$ cat config.mk
export PLATFORM = asap7
export DESIGN_NAME = rob_sequencer_flat
export DESIGN_NICKNAME = d
export VERILOG_FILES = /design/src/rtl/rob_sequencer_if.sv /design/src/rtl/rob_sequencer.sv /design/src/flat_wrapper.sv
export SDC_FILE = /design/constraint.sdc
export NUM_CORES = 1
export LEC_CHECK = 0
export ABC_CLOCK_PERIOD_IN_PS = 820
export BUFFER_PORTS_ARGS = -buffer_cell BUFx4_ASAP7_75t_R
export CORE_MARGIN = 1.2
export CORE_UTILIZATION = 40
export CORNER = TC
export DETAILED_ROUTE_END_ITERATION = 10
export PLACE_DENSITY = 0.7
export SYNTH_ARGS = -nofsm -noshare
export SYNTH_HDL_FRONTEND = slang
export SYNTH_SLANG_ARGS = --single-unit
$ cat constraint.sdc
# times in ps, capacitances in fF
create_clock -name clk -period 820 [get_ports clk]
set_input_delay 41 -clock clk [delete_from_list [all_inputs] [get_ports clk]]
set_output_delay 41 -clock clk [all_outputs]
set_load 0.5 [all_outputs]
$ cat src/rtl/rob_sequencer_if.sv
// Bundle of dispatch, CDB, reorder-buffer strobe, commit and store-commit
// signals. The slave side is the sequencer; the master side is its environment.
interface rob_sequencer_if #(parameter int N = 3);
  logic         disp_valid;
  logic         disp_is_store;
  logic         disp_is_branch;
  logic         disp_ready;
  logic [N-1:0] disp_tag;
  logic         cdb_valid;
  logic [N-1:0] cdb_tag;
  logic         cdb_mispredict;
  logic         rob_we;
  logic         rob_re;
  logic         rob_flush;
  logic         rob_ld_busy;
  logic         rob_busy;
  logic [N-1:0] rob_addr;
  logic         commit_valid;
  logic [N-1:0] commit_tag;
  logic         st_req;
  logic         st_ack;
  logic         flush_out;
  logic [N:0]   count;

  modport master (
    output disp_valid, disp_is_store, disp_is_branch,
    output cdb_valid, cdb_tag, cdb_mispredict,
    output st_ack,
    input  disp_ready, disp_tag,
    input  rob_we, rob_re, rob_flush, rob_ld_busy, rob_busy, rob_addr,
    input  commit_valid, commit_tag, st_req, flush_out, count
  );

  modport slave (
    input  disp_valid, disp_is_store, disp_is_branch,
    input  cdb_valid, cdb_tag, cdb_mispredict,
    input  st_ack,
    output disp_ready, disp_tag,
    output rob_we, rob_re, rob_flush, rob_ld_busy, rob_busy, rob_addr,
    output commit_valid, commit_tag, st_req, flush_out, count
  );
endinterface

$ cat src/rtl/rob_sequencer.sv
// Reorder-buffer control sequencer: in-order allocation at dispatch, done
// marking on CDB broadcast, in-order retirement with a memory handshake for
// stores, and a single-cycle flush after a mispredicted branch retires.
module rob_sequencer #(
  parameter int N = 3
) (
  input logic           clk,
  input logic           rst_n,
  rob_sequencer_if.slave bus
);

  localparam int            DEPTH    = 1 << N;
  localparam logic [N:0]    CAPACITY = (N+1)'(DEPTH - 1);
  localparam logic [N-1:0]  PTR_ONE  = N'(1);
  localparam logic [N:0]    CNT_ONE  = (N+1)'(1);

  typedef enum logic [1:0] {
    RUN,
    ST_WAIT,
    FLUSH
  } state_t;

  state_t             state;
  state_t             state_next;
  logic [N-1:0]       head;
  logic [N-1:0]       tail;
  logic [N:0]         count;
  logic [DEPTH-1:0]   occ;
  logic [DEPTH-1:0]   done;
  logic [DEPTH-1:0]   is_st;
  logic [DEPTH-1:0]   is_br;
  logic [DEPTH-1:0]   mp;

  logic               disp_ready;
  logic               disp_fire;
  logic               cdb_hit;
  logic               head_ready;
  logic               commit_fire;
  logic               st_req;
  logic               flush;

  // Handshake qualification, retirement decisions and next FSM state
  always_comb begin
    state_next  = state;
    commit_fire = 1'b0;
    st_req      = 1'b0;
    flush       = 1'b0;
    head_ready  = occ[head] && done[head];
    disp_ready  = rst_n && (state != FLUSH) && (count < CAPACITY) && !bus.cdb_valid;
    disp_fire   = bus.disp_valid && disp_ready;
    cdb_hit     = bus.cdb_valid && (state != FLUSH) && occ[bus.cdb_tag];
    case (state)
      RUN: begin
        if (head_ready) begin
          if (is_st[head]) begin
            st_req     = 1'b1;
            state_next = ST_WAIT;
          end else begin
            commit_fire = 1'b1;
            if (is_br[head] && mp[head]) begin
              state_next = FLUSH;
            end
          end
        end
      end
      ST_WAIT: begin
        st_req = 1'b1;
        if (bus.st_ack) begin
          commit_fire = 1'b1;
          state_next  = RUN;
        end
      end
      FLUSH: begin
        flush      = 1'b1;
        state_next = RUN;
      end
      default: state_next = RUN;
    endcase
  end

  assign bus.disp_ready   = disp_ready;
  assign bus.disp_tag     = tail;
  assign bus.rob_we       = disp_fire;
  assign bus.rob_ld_busy  = cdb_hit;
  assign bus.rob_busy     = 1'b0;
  assign bus.rob_addr     = cdb_hit ? bus.cdb_tag : '0;
  assign bus.rob_re       = commit_fire;
  assign bus.commit_valid = commit_fire;
  assign bus.commit_tag   = commit_fire ? head : '0;
  assign bus.st_req       = st_req;
  assign bus.rob_flush    = flush;
  assign bus.flush_out    = flush;
  assign bus.count        = count;

  // FSM state register; reset abandons any pending store or flush
  always_ff @(posedge clk or negedge rst_n) begin
    if (!rst_n) begin
      state <= RUN;
    end else begin
      state <= state_next;
    end
  end

  // Pointers, occupancy count and per-entry status bits
  always_ff @(posedge clk or negedge rst_n) begin
    if (!rst_n) begin
      head  <= '0;
      tail  <= '0;
      count <= '0;
      occ   <= '0;
      done  <= '0;
      is_st <= '0;
      is_br <= '0;
      mp    <= '0;
    end else if (state == FLUSH) begin
      head  <= '0;
      tail  <= '0;
      count <= '0;
      occ   <= '0;
      done  <= '0;
      is_st <= '0;
      is_br <= '0;
      mp    <= '0;
    end else begin
      if (cdb_hit) begin
        done[bus.cdb_tag] <= 1'b1;
        mp[bus.cdb_tag]   <= bus.cdb_mispredict;
      end
      if (disp_fire) begin
        occ[tail]   <= 1'b1;
        done[tail]  <= 1'b0;
        mp[tail]    <= 1'b0;
        is_st[tail] <= bus.disp_is_store;
        is_br[tail] <= bus.disp_is_branch;
        tail        <= tail + PTR_ONE;
      end
      if (commit_fire) begin
        occ[head] <= 1'b0;
        head      <= head + PTR_ONE;
      end
      case ({disp_fire, commit_fire})
        2'b10:   count <= count + CNT_ONE;
        2'b01:   count <= count - CNT_ONE;
        default: count <= count;
      endcase
    end
  end

endmodule

$ cat src/flat_wrapper.sv
// flat-port wrapper written by rule: the top's interface ports become plain ports
module rob_sequencer_flat 
#(
  parameter int N = 3
)
  (clk, rst_n, bus_disp_valid, bus_disp_is_store, bus_disp_is_branch, bus_cdb_valid, bus_cdb_tag, bus_cdb_mispredict, bus_st_ack, bus_disp_ready, bus_disp_tag, bus_rob_we, bus_rob_re, bus_rob_flush, bus_rob_ld_busy, bus_rob_busy, bus_rob_addr, bus_commit_valid, bus_commit_tag, bus_st_req, bus_flush_out, bus_count);
  rob_sequencer_if #(.N(N)) bus_i ();
  input logic clk;
  input logic rst_n;
  input wire logic [$bits(bus_i.disp_valid)-1:0] bus_disp_valid;
  input wire logic [$bits(bus_i.disp_is_store)-1:0] bus_disp_is_store;
  input wire logic [$bits(bus_i.disp_is_branch)-1:0] bus_disp_is_branch;
  input wire logic [$bits(bus_i.cdb_valid)-1:0] bus_cdb_valid;
  input wire logic [$bits(bus_i.cdb_tag)-1:0] bus_cdb_tag;
  input wire logic [$bits(bus_i.cdb_mispredict)-1:0] bus_cdb_mispredict;
  input wire logic [$bits(bus_i.st_ack)-1:0] bus_st_ack;
  output wire logic [$bits(bus_i.disp_ready)-1:0] bus_disp_ready;
  output wire logic [$bits(bus_i.disp_tag)-1:0] bus_disp_tag;
  output wire logic [$bits(bus_i.rob_we)-1:0] bus_rob_we;
  output wire logic [$bits(bus_i.rob_re)-1:0] bus_rob_re;
  output wire logic [$bits(bus_i.rob_flush)-1:0] bus_rob_flush;
  output wire logic [$bits(bus_i.rob_ld_busy)-1:0] bus_rob_ld_busy;
  output wire logic [$bits(bus_i.rob_busy)-1:0] bus_rob_busy;
  output wire logic [$bits(bus_i.rob_addr)-1:0] bus_rob_addr;
  output wire logic [$bits(bus_i.commit_valid)-1:0] bus_commit_valid;
  output wire logic [$bits(bus_i.commit_tag)-1:0] bus_commit_tag;
  output wire logic [$bits(bus_i.st_req)-1:0] bus_st_req;
  output wire logic [$bits(bus_i.flush_out)-1:0] bus_flush_out;
  output wire logic [$bits(bus_i.count)-1:0] bus_count;
  assign bus_i.disp_valid = bus_disp_valid;
  assign bus_i.disp_is_store = bus_disp_is_store;
  assign bus_i.disp_is_branch = bus_disp_is_branch;
  assign bus_i.cdb_valid = bus_cdb_valid;
  assign bus_i.cdb_tag = bus_cdb_tag;
  assign bus_i.cdb_mispredict = bus_cdb_mispredict;
  assign bus_i.st_ack = bus_st_ack;
  assign bus_disp_ready = bus_i.disp_ready;
  assign bus_disp_tag = bus_i.disp_tag;
  assign bus_rob_we = bus_i.rob_we;
  assign bus_rob_re = bus_i.rob_re;
  assign bus_rob_flush = bus_i.rob_flush;
  assign bus_rob_ld_busy = bus_i.rob_ld_busy;
  assign bus_rob_busy = bus_i.rob_busy;
  assign bus_rob_addr = bus_i.rob_addr;
  assign bus_commit_valid = bus_i.commit_valid;
  assign bus_commit_tag = bus_i.commit_tag;
  assign bus_st_req = bus_i.st_req;
  assign bus_flush_out = bus_i.flush_out;
  assign bus_count = bus_i.count;
  rob_sequencer #(.N(N)) u_core (.clk(clk), .rst_n(rst_n), .bus(bus_i));
endmodule
==> metrics.md, run 1 <==
| Metric | Value |
|---|---|
| Hold_buf cts | `0` |
| Final hold violation count | `0` |
| M4 Routed Length | `89 µm` |
| Most frequent cells in the layout | `DFFASRHQNx1 (52), TIEHIx1 (52), NAND2x1 (43), OA211x2 (40), BUFx4 (36)` |
| Clock buffer count from CTS | `5` |
| Fin crit share | `71.3%` |
| Post-synthesis compound-gate area fraction | `20.4%` |
| Inserted Diodes | `0` |
| Synth Instances | `~320` |
| Buffers on Ports | `31` |
| Worst Path Max Fanout | `27` |
| Peak VDD IR | `2.96 mV` |
| Syn avg cell area | `0.144 µm²` |
| Clock sinks | `52` |
| Slew margin rel. | `27.6%` |
| Post-route DRC | `0` |
| DR WL/cell | `a little over 2 µm` |
| Clock slew seen by the registers of the worst setup and hold paths | `29 ps` |
| Clk buf depth | `2` |
| Largest net degree at the start of global routing | `54` |
| Root Driver | `BUFx4` |
| Die Wd | `13.2 µm` |
| Synth area leader | `DFFASRHQNx1` |
| Placement Rows | `39` |
| DR vias/cell | `7.05` |
| M3 wire length | `483 µm` |
| Nets | `407` |
| Final HPWL DP | `704 µm` |
| Dpl cells | `between 400 and 500` |
| 1st-pass router iterations | `4` |
| Worst path required time | `866 ps` |
| Asr flop ratio synth | `100%` |
| Power per cell area | `between 7000 and 8000 nW/µm²` |
| WP buf/inv | `1` |
| Cts repair resizes | `0` |
| Most used cell, CP | `OA211x2` |
| Final Wtd Congestion | `0.559` |
| First-pass GRT wire length | `1570 µm` |
| Worst clock skew | `about 4.3 ps` |
| Overflow after GRT | `0` |
| Via Count | `roughly 3300` |
| Setup repair bufs after CTS | `0` |
| Measured slew at the worst slew-check pin | `roughly 230 ps` |
| F_max | `between 1.5 and 2 GHz` |
| Non-Filler Instances | `~470` |
| Core Box Area | `about 110 µm²` |
| LEAKAGE | `~36 nW` |
| XOR/XNOR Fraction of Synth Area | `1.07%` |
| CTS tree | `done` |
| Final setup viols | `0` |
| Type of the worst setup path | `flip-flop to flip-flop` |
| Synth warn | `1` |
| Wire length on M2 | `369 µm` |
| Die Height | `13.2 µm` |
| Antenna-violating nets left | `0` |
| Hold slack final | `a little over 9 ps` |
| Simple-Gate Fraction of Synth Area | `27.6%` |
| Unique cell type count in the Yosys netlist | `38` |
| # IOs | `33` |
| GRT Total Usage | `6.79%` |
| Critical path startpoint category | `flip-flop` |
| Unrepaired setup endpoints after global routing | `false` |
| Clock Latency Late Sink | `~61 ps` |
| Area growth from synthesis to layout | `14.4%` |
| HP Class | `input pin to asynchronous set/reset pin` |
| Post-synthesis adder-cell area fraction | `less than 1%` |
| Fin Setup TNS | `0 ps` |
| Slowest cell delay on critical path | `146 ps` |
| Main synth FF type | `DFFASRHQNx1` |
| Share of layout cells above drive strength 1 | `~34%` |
| CP delay by family, top | `compound AO/OA/AOI/OAI gates` |
| CP max stage cell | `DFFASRHQNx1` |
| Post-synth top area share | `42.5%` |
| Min Clock Period, post-route | `584 ps` |
| Max Cap Viol | `0` |
| WL final | `just under 1000 µm` |
| Starting Density | `41.2%` |
| Finished Core Util | `a little under half` |
| H-Tree Depth | `2` |
| Post-synthesis sequential area ratio | `42.5%` |
| Die area | `174 µm²` |
| CP arrival | `631 ps` |
| CP Cell Sequence | `INVx3 -> AO211x2 -> OA211x2 -> OA211x2 -> AO32x1 -> NAND2x1 -> FAx1 -> AND3x1 -> AO221x1 -> AO32x2` |
| Largest family of logic cells by synthesized area | `simple AND/OR/NAND/NOR gates` |
| Worst Setup End Kind | `flip-flop` |
| Synth Register Bits | `52` |
| Status | `finished, final reports clean` |
| Vias in the first global route | `3044` |
| Top cells by area, synth | `DFFASRHQNx1 (42%), OA211x2 (10%), NAND2x1 (8.1%), AND2x2 (4.7%), AOI221x1 (3.5%)` |
| Number of max-slew violations in the final report | `0` |
| DRT iter0 DRCs | `112` |
| Synthesized area | `46.4 µm²` |
[final timing paths]
check                             startpoint             endpoint  slack, ps  cells after the start
min reg2reg                    u_core.occ[3]        u_core.occ[3]         66                      1
min in group clk           bus_disp_is_store      u_core.is_st[3]         21                      2
max                           u_core.head[0]  u_core.bus.count[2]        236                     10
max reg2reg                   u_core.head[0]  u_core.bus.count[2]        236                     10
min                                    rst_n  u_core.bus.count[1]          9                      2
max in group asynchronous              rst_n        u_core.occ[6]        764                      2
[report_power, final]
group	switching, mW	internal, mW	total (mW)
sequential	0.0402	0.109	0.149
clock	0.0253	0.0173	0.0426
combinational	0.0834	0.116	0.199
total	0.149	0.242	0.391
[metrics by stage]
| step | total power, mW | instance area (µm²) | setup WS, ps |
|---|---|---|---|
| detailed placement | 0.349 | 52.2 | 248 |
| floorplan | 0.325 | 48.7 | 381 |
| global placement | 0.346 | 52.2 | 262 |
| global route | 0.405 | 53.1 | 217 |
| finish | 0.391 | 53.1 | 236 |
| CTS | 0.390 | 53.1 | 246 |
[layout make-up]
type | count | area (µm²)
clock inverter | 2 | 0.160
clock buffer | 6 | 0.714
multi-input combinational | 215 | 23.0
timing repair buffer | 33 | 3.32
inverter | 35 | 1.60
sequential | 52 | 19.7
tie | 53 | 2.32
tap | 78 | 2.27
fill | 588 | 59.5
[Yosys cell counts, drive strengths merged, types with 7 or more instances]
| library cell | n |
|---|---|
| OR3 | 15 |
| AND3 | 18 |
| OR4 | 8 |
| DFFASRHQN | 52 |
| BUF | 18 |
| INV | 35 |
| NOR2 | 11 |
| OA211 | 40 |
| NAND2 | 45 |
| AND2 | 28 |
| OA21 | 7 |
| AOI221 | 8 |
[cell families after synthesis]
logic type	Yosys count
buffers and inverters	53
flip-flops	52
XOR/XNOR	3
AO/OA/AOI/OAI	73
adder cells (fa/ha/maj)	1
other	2
AND/OR/NAND/NOR	138
[sequential cells by signal (all words and copies together), names as in the netlist]
register / count
u_core.head: 3
u_core.mp: 8
u_core.done: 8
u_core.is_br: 8
u_core.bus.count: 4
u_core.state: 2
u_core.is_st: 8
u_core.bus.disp_tag: 3
u_core.occ: 8
[metal layers]
metal | vias up | global-route usage [%] | part of all wire [%]
M3 | 213 | 13.4 | 49
M1 | 1209 | - | -
M5 | 0 | 2.25 | 3.7
M6 | 0 | 0 | 0
M2 | 1888 | 15.9 | 38
M7 | - | 0 | 0
M4 | 32 | 1.60 | 9.1
No activity file was read; power rests on OpenSTA's default activity.
==> run 2, diff against run 1 <==
ABC_CLOCK_PERIOD_IN_PS = 530   (was 820)
PLACE_DENSITY = 0.73   (was 0.7)
clock period = 530 ps   (was 820 ps; I/O delays follow)
==> run 2 against run 1 <==
The flow now finishes with violations (negative hold slack). Utilization rose by 0.19 points. Wire length rose by 0.82%. Clock power rose by 50%. Final area rose by 0.41%. Via count fell by 1.8%. Clock skew rose by 0.13 ps. Sequential share of layout area fell by 0.15 points. Highest routed layer unchanged. Critical path depth fell by 1. Die area did not move. Non-clock buffer count rose by 2.
==> metrics.md, run 2 (same netlist as run 1, synthesis figures left out) <==
| Metric | Value |
|---|---|
| Number of max-slew violations in the final report | `0` |
| Root Driver | `BUFx4` |
| Post-route DRC | `0` |
| Cts repair resizes | `0` |
| Vias in the first global route | `3075` |
| Peak VDD IR | `around 5 mV` |
| Worst clock skew | `between 4 and 5 ps` |
| Antenna-violating nets left | `0` |
| HP Class | `input pin to asynchronous set/reset pin` |
| Overflow after GRT | `0` |
| Worst path required time | `503 ps` |
| Clock buffer count from CTS | `5` |
| CTS tree | `done` |
| Hold slack final | `-0.912 ps` |
| Power per cell area | `between 10000 and 15000 nW/µm²` |
| Final HPWL DP | `718 µm` |
| Die Height | `13.2 µm` |
| Largest net degree at the start of global routing | `between 50 and 60` |
| F_max | `2.11 GHz` |
| DRT iter0 DRCs | `a little under 60` |
| Via Count | `3283` |
| Type of the worst setup path | `flip-flop to output pin` |
| Slowest cell delay on critical path | `100 ps` |
| Critical path startpoint category | `flip-flop` |
| Measured slew at the worst slew-check pin | `136 ps` |
| DR WL/cell | `2.07 µm` |
| Fin Setup TNS | `0 ps` |
| Final setup margin | `56.5 ps` |
| 1st-pass router iterations | `4` |
| Fin crit share | `89.3%` |
| Nets | `between 400 and 500` |
| Die Wd | `13.2 µm` |
| Unrepaired setup endpoints after global routing | `false` |
| Clock Latency Late Sink | `60 ps` |
| Buffers on Ports | `31` |
| Clock slew seen by the registers of the worst setup and hold paths | `29 ps` |
| Final hold violation count | `2` |
| LEAKAGE | `35.8 nW` |
| Max Cap Viol | `0` |
| H-Tree Depth | `2` |
| Most frequent cells in the layout | `DFFASRHQNx1 (52), TIEHIx1 (52), NAND2x1 (43), OA211x2 (40), BUFx4 (36)` |
| Placement Rows | `39` |
| DP Worst Slack | `79.4 ps` |
| GRT Total Usage | `6.98%` |
| Core Box Area | `113 µm²` |
| WL final | `986 µm` |
| # IOs | `33` |
| Area growth from synthesis to layout | `14.9%` |
| Clock sinks | `52` |
| Die area | `~170 µm²` |
| Slew margin rel. | `57.4%` |
| # fillers | `580` |
| Setup repair bufs after CTS | `0` |
| Final setup viols | `0` |
| Status | `finished with violations` |
| Share of layout cells above drive strength 1 | `34.2%` |
| Starting Density | `41.2%` |
| Final Cell Area | `53.3 µm²` |
| FF+latch area | `19.7 µm²` |
| Inserted Diodes | `0` |
| Min Clock Period, post-route | `473 ps` |
| Final Wtd Congestion | `0.560` |
| DR vias/cell | `roughly 6.9` |
| Dpl cell area | `52.4 µm²` |
| Worst Path Max Fanout | `19` |
| CP max stage cell | `DFFASRHQNx1` |
| CP Cell Sequence | `BUFx6f -> NAND2x1 -> OA211x2 -> OR3x1 -> AND4x1 -> AO32x1 -> BUFx3 -> AND2x4 -> BUFx4` |
| Area of the multi-input gates | `around 23 µm²` |
| CP delay by family, top | `buffers and inverters` |
| Violated checks | `negative hold slack` |
| Worst Setup End Kind | `output pin` |
| Pwr Total | `0.607 mW` |
| CP arrival | `~450 ps` |
| First-pass GRT wire length | `between 1500 and 2000 µm` |
| WP buf/inv | `3` |
| Clk buf depth | `2` |
[run 2: cell types whose count changed in the layout (fill, tap and decap cells not counted)]
cell	delta
INVx5	+1
BUFx8	+1
BUFx10	-1
BUFx3	+1
INVx4	-1
BUFx6f	+1
[run 2: final cells by class]
cell class / count / share of cell area (%)
multi-input combinational: 215 / 43.2
tap: 78 / 4.26
clock buffer: 6 / 1.28
tie: 53 / 4.35
inverter: 35 / 3.01
clock inverter: 2 / 0.328
timing repair buffer: 35 / 6.67
sequential: 52 / 37.0
[run 2: worst paths after layout]
path                            slack [ps]  cells past startpoint                from             endpoint
worst max-delay path                    57                      9      u_core.head[0]    bus_commit_tag[2]
worst min-delay path                  -0.9                      2               rst_n  u_core.bus.count[3]
worst max register to register          70                     11      u_core.head[0]  u_core.bus.count[2]
worst min register to register          68                      1       u_core.occ[1]        u_core.occ[1]
max in group asynchronous              491                      2               rst_n      u_core.is_st[6]
min in group clk                         8                      2  bus_disp_is_branch      u_core.is_br[6]
[run 2: power by group]
part           leakage (nW)  switching [mW]  total (mW)  internal, mW
registers              8.21          0.0557       0.224         0.169
logic                  26.6           0.138       0.319         0.180
clock network          1.04          0.0383      0.0638        0.0255
[run 2: layer usage]
layer / global-route usage [%] / wire length [µm] / vias to the layer above / share of wire [%]
M1: - / - / 1212 / -
M3: 15.0 / 526 / 205 / 53
M7: 0 / 0 / - / 0
M5: 1.90 / 27 / 0 / 2.7
M2: 15.4 / 353 / 1837 / 36
M6: 0 / 0 / 0 / 0
M4: 1.46 / 78 / 29 / 7.9
[run 2: stage by stage]
step                      util (%)  std cells  hold WS [ps]
final                         47.4        476        -0.912
after global routing          47.4        476          2.89
after CTS                     47.4        476          3.13
after detailed placement      46.6        467          55.5
after global placement        46.6        467          56.2
after floorplan                  -        373          5.34
[run 2: timing repair]
action / CTS / global route
hold buffers: 1 / 0
endpoints found under the setup margin: 0 / 0
endpoints found under the hold margin: 52 / 0
